File: src/rtl/booth_divider_pkg.sv
// Shared widths, FSM state encoding and counter type for the signed divider.
package div_pkg;

  localparam int WIDTH_INPUT  = 16;
  localparam int WIDTH_OUTPUT = 32;

  typedef enum logic [1:0] {
    IDLE,
    ITER,
    FIX
  } div_state_e;

  typedef logic [4:0] div_count_t;

endpackage

File: src/rtl/booth_divider_nr_div_step.sv
// One combinational non-restoring division step on magnitudes.
module nr_div_step
  import div_pkg::*;
(
  input  logic [WIDTH_INPUT:0]   i_rem,
  input  logic                   i_bit,
  input  logic [WIDTH_INPUT-1:0] i_divisor,
  output logic [WIDTH_INPUT:0]   o_rem,
  output logic                   o_qbit
);

  logic [WIDTH_INPUT+1:0] w_shift;
  logic [WIDTH_INPUT+1:0] w_div;
  logic [WIDTH_INPUT+1:0] w_next;

  // One guard bit above the 17-bit partial remainder keeps 2*P+bit exact.
  assign w_shift = {i_rem, i_bit};
  assign w_div   = {2'b00, i_divisor};
  assign w_next  = i_rem[WIDTH_INPUT] ? (w_shift + w_div) : (w_shift - w_div);

  assign o_rem  = w_next[WIDTH_INPUT:0];
  assign o_qbit = ~w_next[WIDTH_INPUT+1];

endmodule

File: src/rtl/booth_divider.sv
// Sequential signed 32/16 divider: magnitude non-restoring core, one quotient bit per clock,
// sign and overflow handling in a final fix-up cycle.
module booth_divider
  import div_pkg::*;
(
  input  logic                    clk,
  input  logic                    reset,
  input  logic                    valid_in,
  input  logic [WIDTH_OUTPUT-1:0] in_dividend,
  input  logic [WIDTH_INPUT-1:0]  in_divisor,
  output logic                    busy,
  output logic                    valid_out,
  output logic [WIDTH_INPUT-1:0]  quotient,
  output logic [WIDTH_INPUT-1:0]  remainder,
  output logic                    div_by_zero,
  output logic                    overflow
);

  div_state_e             r_state;
  div_count_t             r_count;
  logic [WIDTH_INPUT-1:0] r_div_mag;
  logic [WIDTH_INPUT:0]   r_prem;
  logic [WIDTH_INPUT-1:0] r_dvd_lo;
  logic [WIDTH_INPUT-1:0] r_quo;
  logic                   r_q_neg;
  logic                   r_r_neg;
  logic                   r_dbz;
  logic                   r_ovf_pre;

  logic                   r_busy;
  logic                   r_valid_out;
  logic [WIDTH_INPUT-1:0] r_quotient;
  logic [WIDTH_INPUT-1:0] r_remainder;
  logic                   r_div_by_zero;
  logic                   r_overflow;

  logic [WIDTH_OUTPUT-1:0] w_dvd_mag;
  logic [WIDTH_INPUT-1:0]  w_dsr_mag;
  logic [WIDTH_INPUT:0]    w_next_rem;
  logic                    w_qbit;
  logic [WIDTH_INPUT-1:0]  w_rem_mag;
  logic                    w_ovf_post;
  logic                    w_ovf;

  // -2^31 maps to 0x8000_0000, which the unsigned magnitude holds exactly.
  assign w_dvd_mag = in_dividend[WIDTH_OUTPUT-1] ? (~in_dividend + 1'b1) : in_dividend;
  assign w_dsr_mag = in_divisor[WIDTH_INPUT-1]   ? (~in_divisor + 1'b1)  : in_divisor;

  nr_div_step u_step (
    .i_rem     (r_prem),
    .i_bit     (r_dvd_lo[WIDTH_INPUT-1]),
    .i_divisor (r_div_mag),
    .o_rem     (w_next_rem),
    .o_qbit    (w_qbit)
  );

  assign w_rem_mag  = r_prem[WIDTH_INPUT] ? (r_prem[WIDTH_INPUT-1:0] + r_div_mag)
                                          : r_prem[WIDTH_INPUT-1:0];
  // A negative quotient may reach magnitude 0x8000; a positive one may not.
  assign w_ovf_post = r_q_neg ? (r_quo > 16'h8000) : (r_quo > 16'h7FFF);
  assign w_ovf      = ~r_dbz & (r_ovf_pre | w_ovf_post);

  always_ff @(posedge clk) begin
    if (!reset) begin
      r_state       <= IDLE;
      r_count       <= '0;
      r_div_mag     <= '0;
      r_prem        <= '0;
      r_dvd_lo      <= '0;
      r_quo         <= '0;
      r_q_neg       <= 1'b0;
      r_r_neg       <= 1'b0;
      r_dbz         <= 1'b0;
      r_ovf_pre     <= 1'b0;
      r_busy        <= 1'b0;
      r_valid_out   <= 1'b0;
      r_quotient    <= '0;
      r_remainder   <= '0;
      r_div_by_zero <= 1'b0;
      r_overflow    <= 1'b0;
    end else begin
      case (r_state)
        IDLE: begin
          r_valid_out <= 1'b0;
          if (valid_in) begin
            r_div_mag <= w_dsr_mag;
            r_prem    <= {1'b0, w_dvd_mag[WIDTH_OUTPUT-1:WIDTH_INPUT]};
            r_dvd_lo  <= w_dvd_mag[WIDTH_INPUT-1:0];
            r_quo     <= '0;
            r_q_neg   <= in_dividend[WIDTH_OUTPUT-1] ^ in_divisor[WIDTH_INPUT-1];
            r_r_neg   <= in_dividend[WIDTH_OUTPUT-1];
            r_dbz     <= (in_divisor == '0);
            r_ovf_pre <= (w_dvd_mag[WIDTH_OUTPUT-1:WIDTH_INPUT] >= w_dsr_mag);
            r_count   <= '0;
            r_busy    <= 1'b1;
            r_state   <= ITER;
          end
        end
        ITER: begin
          r_prem   <= w_next_rem;
          r_quo    <= {r_quo[WIDTH_INPUT-2:0], w_qbit};
          r_dvd_lo <= {r_dvd_lo[WIDTH_INPUT-2:0], 1'b0};
          r_count  <= r_count + 1'b1;
          if (r_count == 5'd15) begin
            r_state <= FIX;
          end
        end
        FIX: begin
          if (r_dbz || w_ovf) begin
            r_quotient  <= '0;
            r_remainder <= '0;
          end else begin
            r_quotient  <= r_q_neg ? (~r_quo + 1'b1) : r_quo;
            r_remainder <= r_r_neg ? (~w_rem_mag + 1'b1) : w_rem_mag;
          end
          r_div_by_zero <= r_dbz;
          r_overflow    <= w_ovf;
          r_valid_out   <= 1'b1;
          r_busy        <= 1'b0;
          r_state       <= IDLE;
        end
        default: r_state <= IDLE;
      endcase
    end
  end

  assign busy        = r_busy;
  assign valid_out   = r_valid_out;
  assign quotient    = r_quotient;
  assign remainder   = r_remainder;
  assign div_by_zero = r_div_by_zero;
  assign overflow    = r_overflow;

endmodule
File: config.mk
export PLATFORM = ihp-sg13g2
export DESIGN_NAME = booth_divider
export DESIGN_NICKNAME = d
export VERILOG_FILES = /design/src/rtl/booth_divider_pkg.sv /design/src/rtl/booth_divider_nr_div_step.sv /design/src/rtl/booth_divider.sv
export SDC_FILE = /design/constraint.sdc
export NUM_CORES = 1
export LEC_CHECK = 0
export ABC_CLOCK_PERIOD_IN_PS = 3600
export BUFFER_PORTS_ARGS = -buffer_cell sg13g2_buf_2
export CAP_MARGIN = 30
export CORE_ASPECT_RATIO = 0.75
export CORE_MARGIN = 20
export CORE_UTILIZATION = 60
export CTS_CLUSTER_SIZE = 4
export DETAILED_ROUTE_END_ITERATION = 8
export GPL_TIMING_DRIVEN = 0
export HOLD_SLACK_MARGIN = 0.05
export PLACE_DENSITY_LB_ADDON = 0.2
export SLEW_MARGIN = 40
export SYNTH_ARGS = -nofsm -noshare
export SYNTH_HDL_FRONTEND = slang
export SYNTH_SLANG_ARGS = --single-unit
File: constraint.sdc
create_clock -name clk -period 3.6 [get_ports clk]
set_input_delay 0.18 -clock clk [delete_from_list [all_inputs] [get_ports clk]]
set_output_delay 0.18 -clock clk [all_outputs]
set_load 0.02 [all_outputs]
File: ihp-sg13g2_excerpts/config.mk
# From ihp-sg13g2/config.mk (excerpt)
# A value set with ?= is a default, which the design's own settings replace.
export DONT_USE_CELLS += \
sg13g2_lgcp_1 \
sg13g2_sighold \
sg13g2_slgcp_1 \
sg13g2_dfrbp_2
export IO_PLACER_V ?= Metal2
export IO_PLACER_H ?= Metal3
export CORE_MARGIN ?= 17.5
export PLACE_DENSITY ?= 0.65
export MIN_ROUTING_LAYER    ?= Metal2
export MAX_ROUTING_LAYER    ?= Metal5
File: ihp-sg13g2_excerpts/tech.lef
# From ihp-sg13g2/lef/sg13g2_tech.lef (excerpt)
LAYER Metal2
  TYPE ROUTING ;
  DIRECTION VERTICAL ;
  PITCH 0.48 ;
  WIDTH 0.20 ;
END Metal2
LAYER Metal3
  TYPE ROUTING ;
  DIRECTION HORIZONTAL ;
  PITCH 0.42 ;
  WIDTH 0.20 ;
END Metal3
LAYER Metal4
  TYPE ROUTING ;
  DIRECTION VERTICAL ;
  PITCH 0.48 ;
  WIDTH 0.20 ;
END Metal4
LAYER Metal5
  TYPE ROUTING ;
  DIRECTION HORIZONTAL ;
  PITCH 0.42 ;
  WIDTH 0.20 ;
END Metal5
# From ihp-sg13g2/lef/sg13g2_stdcell.lef (excerpt)
SITE CoreSite
  CLASS CORE ;
  SIZE 0.48 BY 3.78 ;
END CoreSite
File: ihp-sg13g2_excerpts/setRC.tcl
# From ihp-sg13g2/setRC.tcl (excerpt)
# kohm/um and pF/um, for estimates until the routed wires are extracted.
set_layer_rc -layer Metal2 -resistance 2.53519E-03 -capacitance 1.69121E-04
set_layer_rc -layer Metal3 -resistance 1.54329E-03 -capacitance 1.82832E-04
set_layer_rc -layer Metal4 -resistance 6.31424E-04 -capacitance 1.66454E-04
set_layer_rc -layer Metal5 -resistance 6.84051E-04 -capacitance 8.57431E-05
set_wire_rc -signal -resistance 2.07259E-03 -capacitance 1.73072E-04
set_wire_rc -clock -resistance 2.48603E-03 -capacitance 1.44812E-04
File: ihp-sg13g2_excerpts/cells.lib
/* Excerpt of the cell library that the flow read, with its values unchanged. It holds, for a
   selection of cell families, the type with the most instances after synthesis. Some cells of the
   worst setup path after layout are included. Delay tables are given for some arcs of that path,
   cut to the rows and columns near its slews and loads. Of an arc's conditions, only those that set
   its delay on the path are kept. Everything else is left out. */
/* ihp-sg13g2/lib/sg13g2_stdcell_typ_1p20V_25C.lib */
library (sg13g2_stdcell_typ_1p20V_25C) {
  delay_model : table_lookup;
  capacitive_load_unit (1,pf);
  leakage_power_unit : "1pW";
  time_unit : "1ns";
  voltage_unit : "1V";
  nom_temperature : 25;
  nom_voltage : 1.2;
  operating_conditions (sg13g2_stdcell_typ_1p20V_25C) {
    process : 1;
    temperature : 25;
    voltage : 1.2;
  }
  lu_table_template (TIMING_DELAY_7x7ds1) {
    variable_1 : input_net_transition;
    variable_2 : total_output_net_capacitance;
  }
  cell (sg13g2_a21oi_1) {
    area : 9.072;
    pin (Y) {
      direction : "output";
      function : "!((A1*A2)+B1)";
      timing () {
        related_pin : "A2";
        timing_sense : negative_unate;
        timing_type : combinational;
        cell_rise (TIMING_DELAY_7x7ds1) {
          index_1 ("0.0186, 0.0966");
          index_2 ("0.001, 0.0234");
          values ( \
            "0.0549455, 0.186451", \
            "0.0831245, 0.219637" \
          );
        }
      }
    }
    pin (A1) {
      direction : "input";
      capacitance : 0.00301392;
    }
    pin (A2) {
      direction : "input";
      capacitance : 0.00304949;
    }
    pin (B1) {
      direction : "input";
      capacitance : 0.00287829;
    }
  }
  cell (sg13g2_buf_1) {
    area : 7.2576;
    cell_leakage_power : 110.317;
    pin (X) {
      direction : "output";
      function : "A";
    }
    pin (A) {
      direction : "input";
      capacitance : 0.00226339;
    }
  }
  cell (sg13g2_buf_4) {
    area : 14.5152;
    pin (X) {
      direction : "output";
      function : "A";
      timing () {
        related_pin : "A";
        timing_sense : positive_unate;
        timing_type : combinational;
        cell_fall (TIMING_DELAY_7x7ds1) {
          index_1 ("0.0186, 0.0966, 0.174");
          index_2 ("0.001, 0.0936");
          values ( \
            "0.0624446, 0.126646", \
            "0.0998451, 0.165055", \
            "0.124525, 0.191821" \
          );
        }
      }
    }
    pin (A) {
      direction : "input";
      capacitance : 0.00370215;
    }
  }
  cell (sg13g2_dfrbpq_1) {
    area : 48.9888;
    cell_leakage_power : 510.516;
    pin (Q) {
      direction : "output";
      function : "IQ";
    }
    pin (CLK) {
      direction : "input";
      capacitance : 0.00276968;
    }
    pin (D) {
      direction : "input";
      capacitance : 0.00141962;
    }
    pin (RESET_B) {
      direction : "input";
      capacitance : 0.00508666;
    }
    ff (IQ,IQN) {
      clear : "RESET_B'";
      clocked_on : "CLK";
      next_state : "D";
    }
  }
  cell (sg13g2_mux2_1) {
    area : 18.144;
    pin (X) {
      direction : "output";
      function : "(!S*A0)+(S*A1)";
      timing () {
        related_pin : "S";
        timing_sense : negative_unate;
        timing_type : combinational;
        when : "(A0 * !A1)";
        cell_fall (TIMING_DELAY_7x7ds1) {
          index_1 ("0.0966, 0.174");
          index_2 ("0.001, 0.0234, 0.039");
          values ( \
            "0.171992, 0.237997, 0.274246", \
            "0.193266, 0.259153, 0.295551" \
          );
        }
      }
    }
    pin (A0) {
      direction : "input";
      capacitance : 0.00278055;
    }
    pin (A1) {
      direction : "input";
      capacitance : 0.00288461;
    }
    pin (S) {
      direction : "input";
      capacitance : 0.00505031;
    }
  }
  cell (sg13g2_nand2_1) {
    area : 7.2576;
    cell_leakage_power : 81.2456;
    pin (Y) {
      direction : "output";
      function : "!(A*B)";
    }
    pin (A) {
      direction : "input";
      capacitance : 0.00288593;
    }
    pin (B) {
      direction : "input";
      capacitance : 0.00297812;
    }
  }
  cell (sg13g2_nand3_1) {
    area : 9.072;
    pin (Y) {
      direction : "output";
      function : "!(A*B*C)";
      timing () {
        related_pin : "C";
        timing_sense : negative_unate;
        timing_type : combinational;
        cell_fall (TIMING_DELAY_7x7ds1) {
          index_1 ("0.0186, 0.0966, 0.174");
          index_2 ("0.001, 0.0234, 0.039");
          values ( \
            "0.0571511, 0.192513, 0.285443", \
            "0.0828929, 0.223763, 0.317191", \
            "0.099889, 0.250183, 0.344842" \
          );
        }
      }
    }
    pin (A) {
      direction : "input";
      capacitance : 0.00287977;
    }
    pin (B) {
      direction : "input";
      capacitance : 0.00300949;
    }
    pin (C) {
      direction : "input";
      capacitance : 0.00297917;
    }
  }
  cell (sg13g2_nor2_1) {
    area : 7.2576;
    cell_leakage_power : 82.9235;
    pin (Y) {
      direction : "output";
      function : "!(A+B)";
      timing () {
        related_pin : "B";
        timing_sense : negative_unate;
        timing_type : combinational;
        cell_rise (TIMING_DELAY_7x7ds1) {
          index_1 ("0.0186, 0.0966, 0.174");
          index_2 ("0.001, 0.0234");
          values ( \
            "0.0354437, 0.167884", \
            "0.0583183, 0.203188", \
            "0.0706742, 0.236449" \
          );
        }
      }
    }
    pin (A) {
      direction : "input";
      capacitance : 0.00304068;
    }
    pin (B) {
      direction : "input";
      capacitance : 0.00291906;
    }
  }
  cell (sg13g2_o21ai_1) {
    area : 9.072;
    cell_leakage_power : 126.64;
    pin (Y) {
      direction : "output";
      function : "!((A1+A2)*B1)";
      timing () {
        related_pin : "A2";
        timing_sense : negative_unate;
        timing_type : combinational;
        cell_fall (TIMING_DELAY_7x7ds1) {
          index_1 ("0.174, 0.3294");
          index_2 ("0.001, 0.0234, 0.039");
          values ( \
            "0.0752713, 0.197652, 0.26575", \
            "0.0903018, 0.244209, 0.320506" \
          );
        }
      }
    }
    pin (A1) {
      direction : "input";
      capacitance : 0.00337155;
    }
    pin (A2) {
      direction : "input";
      capacitance : 0.0033406;
    }
    pin (B1) {
      direction : "input";
      capacitance : 0.00320963;
    }
  }
  cell (sg13g2_or3_1) {
    area : 12.7008;
    pin (X) {
      direction : "output";
      function : "(A+B+C)";
      timing () {
        related_pin : "A";
        timing_sense : positive_unate;
        timing_type : combinational;
        cell_fall (TIMING_DELAY_7x7ds1) {
          index_1 ("0.0186, 0.0966");
          index_2 ("0.001, 0.0234, 0.039");
          values ( \
            "0.132965, 0.207909, 0.245782", \
            "0.159973, 0.235072, 0.273302" \
          );
        }
      }
    }
    pin (A) {
      direction : "input";
      capacitance : 0.00259423;
    }
    pin (B) {
      direction : "input";
      capacitance : 0.00252763;
    }
    pin (C) {
      direction : "input";
      capacitance : 0.00240308;
    }
  }
}
======== Use of the excerpt's cells after synthesis ========
cells by type
  library cell                   count  area (sq um)
  nor2_1                         146    1059.6
  nand2_1                        139    1008.8
  o21ai_1                        138    1251.9
  dfrbpq_1                       112    5486.7
  buf_1                          101    733.0
  a21oi_1                        100    907.2
  nand3_1                        32     290.3
  or3_1                          24     304.8
  buf_4                          6      87.1
  mux2_1                         1      18.1
  types not in the excerpt (24)  470    5294.7
  all cells                      1269   16442.4

======== Worst setup path after layout, arc by arc ========
Loads are pin plus wire capacitance. Wire resistance can move a delay away from a plain table lookup.
start of the path
  path kind ............................... register to register
  launch clock arrival .................... 0.2921 ns
arc by arc
  library cell  timing arc  edges       input wire delay (ns)  slew at the input (ns)  output load (pF)  arc delay (ns)
  dfrbpq_1      CLK->Q      rise->fall  0.0000                 0.0292                  0.0064            0.1725
  buf_4         A->X        fall->fall  0.0001                 0.0288                  0.0161            0.0777
  buf_1         A->X        fall->fall  0.0003                 0.0269                  0.0387            0.1454
  or4_1         A->X        fall->fall  0.0004                 0.1246                  0.0029            0.2268
  buf_1         A->X        fall->fall  0.0000                 0.0416                  0.0322            0.1373
  or4_1         C->X        fall->fall  0.0007                 0.1053                  0.0029            0.2018
  buf_1         A->X        fall->fall  0.0000                 0.0417                  0.0218            0.1138
  nor2_1        B->Y        fall->rise  0.0003                 0.0757                  0.0114            0.1179
  mux2_1        S->X        rise->fall  0.0001                 0.1152                  0.0051            0.1891
  a221oi_1      A2->Y       fall->rise  0.0000                 0.0444                  0.0178            0.2784
  o21ai_1       A2->Y       rise->fall  0.0003                 0.2817                  0.0036            0.1026
  a21o_1        A2->X       fall->fall  0.0000                 0.0735                  0.0057            0.1360
  a21oi_1       A2->Y       fall->rise  0.0001                 0.0347                  0.0140            0.1379
  nand3_1       C->Y        rise->fall  0.0002                 0.1407                  0.0096            0.1485
  a221oi_1      B1->Y       fall->rise  0.0001                 0.1210                  0.0157            0.2632
  nor3_1        B->Y        rise->fall  0.0003                 0.2572                  0.0044            0.0986
  or3_1         A->X        fall->fall  0.0000                 0.0672                  0.0131            0.1902
  xor2_1        B->X        fall->fall  0.0001                 0.0640                  0.0106            0.1254
  or4_1         D->X        fall->fall  0.0000                 0.0851                  0.0035            0.1726
  nand3_1       A->Y        fall->rise  0.0000                 0.0443                  0.0037            0.0418
at the end point
  arrival ................................. 3.3726 ns
  required time ........................... 3.7707 ns
  setup slack ............................. 0.3982 ns

==> results.sh <==
export IMPL_clock_fmax_mhz=312
export IMPL_design_core_area_um2=26700
export IMPL_slew_violations=0
export IMPL_synth_most_common_cell="nor2_1"
export IMPL_reg2reg_setup_slack_ns=0.40
export IMPL_synth_seq_cells=112
export IMPL_die_y_um=183
export IMPL_firstDrtPassIters=4
export IMPL_hold_buffers=0
export IMPL_gp_congestion=0.550
export IMPL_nNetsFinal=1596
export IMPL_num_vias=9516
export IMPL_cts_tree="done"
export IMPL_worst_ep_required_time_ns=3.77
export IMPL_synth_cell_area_um2=16400
export IMPL_hold_viol=0
export IMPL_synth_area_per_cell_um2=13.0
export IMPL_gr_total_overflow=0
export IMPL_initialDrtViolationCount=549
export IMPL_synth_cell_types=34
export IMPL_die_w_um=231
export IMPL_clk_pin_slew_worst_paths_ns=0.03
export IMPL_ant_nets=0
export IMPL_yosysTopAreaCell="dfrbpq_1"
export IMPL_cts_setup_buffers=0
export IMPL_grt_start_max_net_pins=17
export IMPL_die_area_um2=42400
export IMPL_tapCellCount=0
export IMPL_post_drt_wl_per_cell_um=25.2
export IMPL_hpwl_um=31300
export IMPL_drc=0
export IMPL_period_share_pct=88.9
export IMPL_status="complete, but fails checks"
export IMPL_final_setup_viol_count=0
export IMPL_cts_root_buf="buf_8"
export IMPL_grt_total_usage_pct=12.1
export IMPL_violations="fanout limit"
export IMPL_vias_per_cell=6.17
export IMPL_area_growth_pct=16.7
export IMPL_wl_um=38900
export IMPL_initial_core_util_pct=61.7
export IMPL_crit_type="flip-flop to flip-flop"
export IMPL_cts_sink_count=112
export IMPL_grt_pass1_wl_um=60600
export IMPL_yosysSeqAreaShare_pct=33.4
export IMPL_ir_drop_mv=5.59
export IMPL_ctsResizeCount=0
export IMPL_synthTopCellsByCount="nor2_1, nand2_1, o21ai_1"
export IMPL_cp_max_fo=8
export IMPL_antenna_cells=0
export IMPL_cts_buffers=17
export IMPL_worst_clock_skew_ns=0.00405
export IMPL_rsz0062_at_grt="false"
export IMPL_drv_fanout=1
export IMPL_clk_latency_ns=0.30
export IMPL_std_cell_rows=37
export IMPL_arrival_ns=3.37
export IMPL_cap_violations=0
export IMPL_fin_area_um2=19200
export IMPL_cts_htree_levels=4
export IMPL_synth_top_cell_area_share_pct=33.4
export IMPL_crit_path_end_kind="flip-flop"
export IMPL_syn_instance_count=1269
export IMPL_grt_pass1_vias=9195
export IMPL_ios=87
export IMPL_tns_ns=0
export IMPL_worstMarginPinSlew_ns=0.574
export IMPL_synth_flop_cell="dfrbpq_1"
export IMPL_finalCriticalPeriod_ns=3.20
export IMPL_power_uw=4020
export IMPL_power_density_nw_per_um2=209
export IMPL_start_kind="flip-flop"
export IMPL_place_area_um2=18400
export IMPL_antenna_found_initial=0
export IMPL_slew_headroom_pct=77.1
export IMPL_ys_warn_count=1
export IMPL_drive_above_1_share_pct=7.45
export IMPL_cts_buffer_depth=2
export IMPL_nFillCells=1328
export IMPL_port_buffers=74
export IMPL_hp_class="input pin to flip-flop"
export IMPL_synth_area_leaders="dfrbpq_1, o21ai_1, nor2_1"
export IMPL_leakagePower_uw=0.561
==> area by class of cell <==
| cell class | count | area, um2 | share of cell area (%) |
|---|---|---|---|
| Sequential cell | 112 | 5490 | 28.6 |
| Inverter | 61 | 334 | 1.74 |
| Tie cell | 112 | 813 | 4.24 |
| Buffer | 116 | 902 | 4.70 |
| Multi-Input combinational cell | 979 | 9710 | 50.6 |
| Clock buffer | 17 | 749 | 3.90 |
| Timing Repair Buffer | 146 | 1190 | 6.22 |
==> path summary, 6_finish.rpt <==
kind | end | cells after the start | startpoint
max reg2reg | r_prem[16] | 19 | r_div_mag[0]
max | r_prem[16] | 19 | r_div_mag[0]
min | r_prem[13] | 3 | reset
min reg2reg | remainder[11] | 2 | remainder[11]
==> state kept, by name, indices dropped and copies added, names as in the netlist <==
| signal | count |
|---|---|
| r_q_neg | 1 |
| valid_out | 1 |
| r_div_mag | 16 |
| r_quo | 16 |
| quotient | 16 |
| r_state | 2 |
| r_prem | 17 |
| r_r_neg | 1 |
| r_count | 5 |
| r_dvd_lo | 16 |
| div_by_zero | 1 |
| r_ovf_pre | 1 |
| busy | 1 |
| overflow | 1 |
| r_dbz | 1 |
| remainder | 16 |
==> report_power, final <==
group	switching (uW)	internal, uW
clock	344	665
combinational	756	453
sequential	19.4	1780
total	1120	2900
==> critical path, stage by stage, from the launching register on <==
cell      delay, ns
dfrbpq_1       0.17
buf_4          0.08
buf_1          0.15
or4_1          0.23
buf_1          0.14
or4_1          0.20
buf_1          0.11
nor2_1         0.12
mux2_1         0.19
a221oi_1       0.28
o21ai_1        0.10
a21o_1         0.14
a21oi_1        0.14
nand3_1        0.15
a221oi_1       0.26
nor3_1         0.10
or3_1          0.19
xor2_1         0.13
or4_1          0.17
nand3_1        0.04
==> layout by cell type, fill, tap and decap left out, drive strengths merged, types with 19 or more instances in the layout <==
master    n
nor2    146
xnor2    72
nand2   140
nand2b   26
a21oi   101
tiehi   112
dfrbpq  112
xor2     58
or3      24
o21ai   138
buf     279
inv      61
nor2b    19
nand3    32
nor3     47
or2      22
a22oi    40
a221oi   40
==> per-layer routing <==
| metal | track usage [%] | vias to the layer above | routed length, um |
|---|---|---|---|
| Metal1 | - | 4843 | - |
| Metal4 | 0.314 | 15 | 1890 |
| Metal2 | 28.2 | 4288 | 18100 |
| Metal5 | 0.0243 | - | 81 |
| Metal3 | 20.8 | 370 | 18800 |
==> kinds of logic after synthesis <==
kind of cell / after synthesis / share of synthesized area [%]
flops: 112 / 33.4
compound gates: 337 / 20.8
mux: 1 / 0.110
simple gates: 511 / 26.7
xor+xnor: 130 / 11.5
buf+inv: 177 / 7.51
other cells: 1 / 0.0441
==> stage by stage <==
| stage | hold slack [ns] | util (%) | setup WS [ns] | cells |
|---|---|---|---|---|
| finish | 0.107 | 72.0 | 0.398 | 1543 |
| global route | 0.101 | 72.0 | 0.216 | 1543 |
| CTS | 0.0782 | 72.0 | 0.470 | 1543 |
| detailed placement | 0.275 | 69.2 | 0.483 | 1526 |
| global placement | 0.272 | 67.2 | 0.718 | 1454 |
| floorplan | 0.271 | - | 1.00 | 1380 |
(Power assumes the default switching activity.)
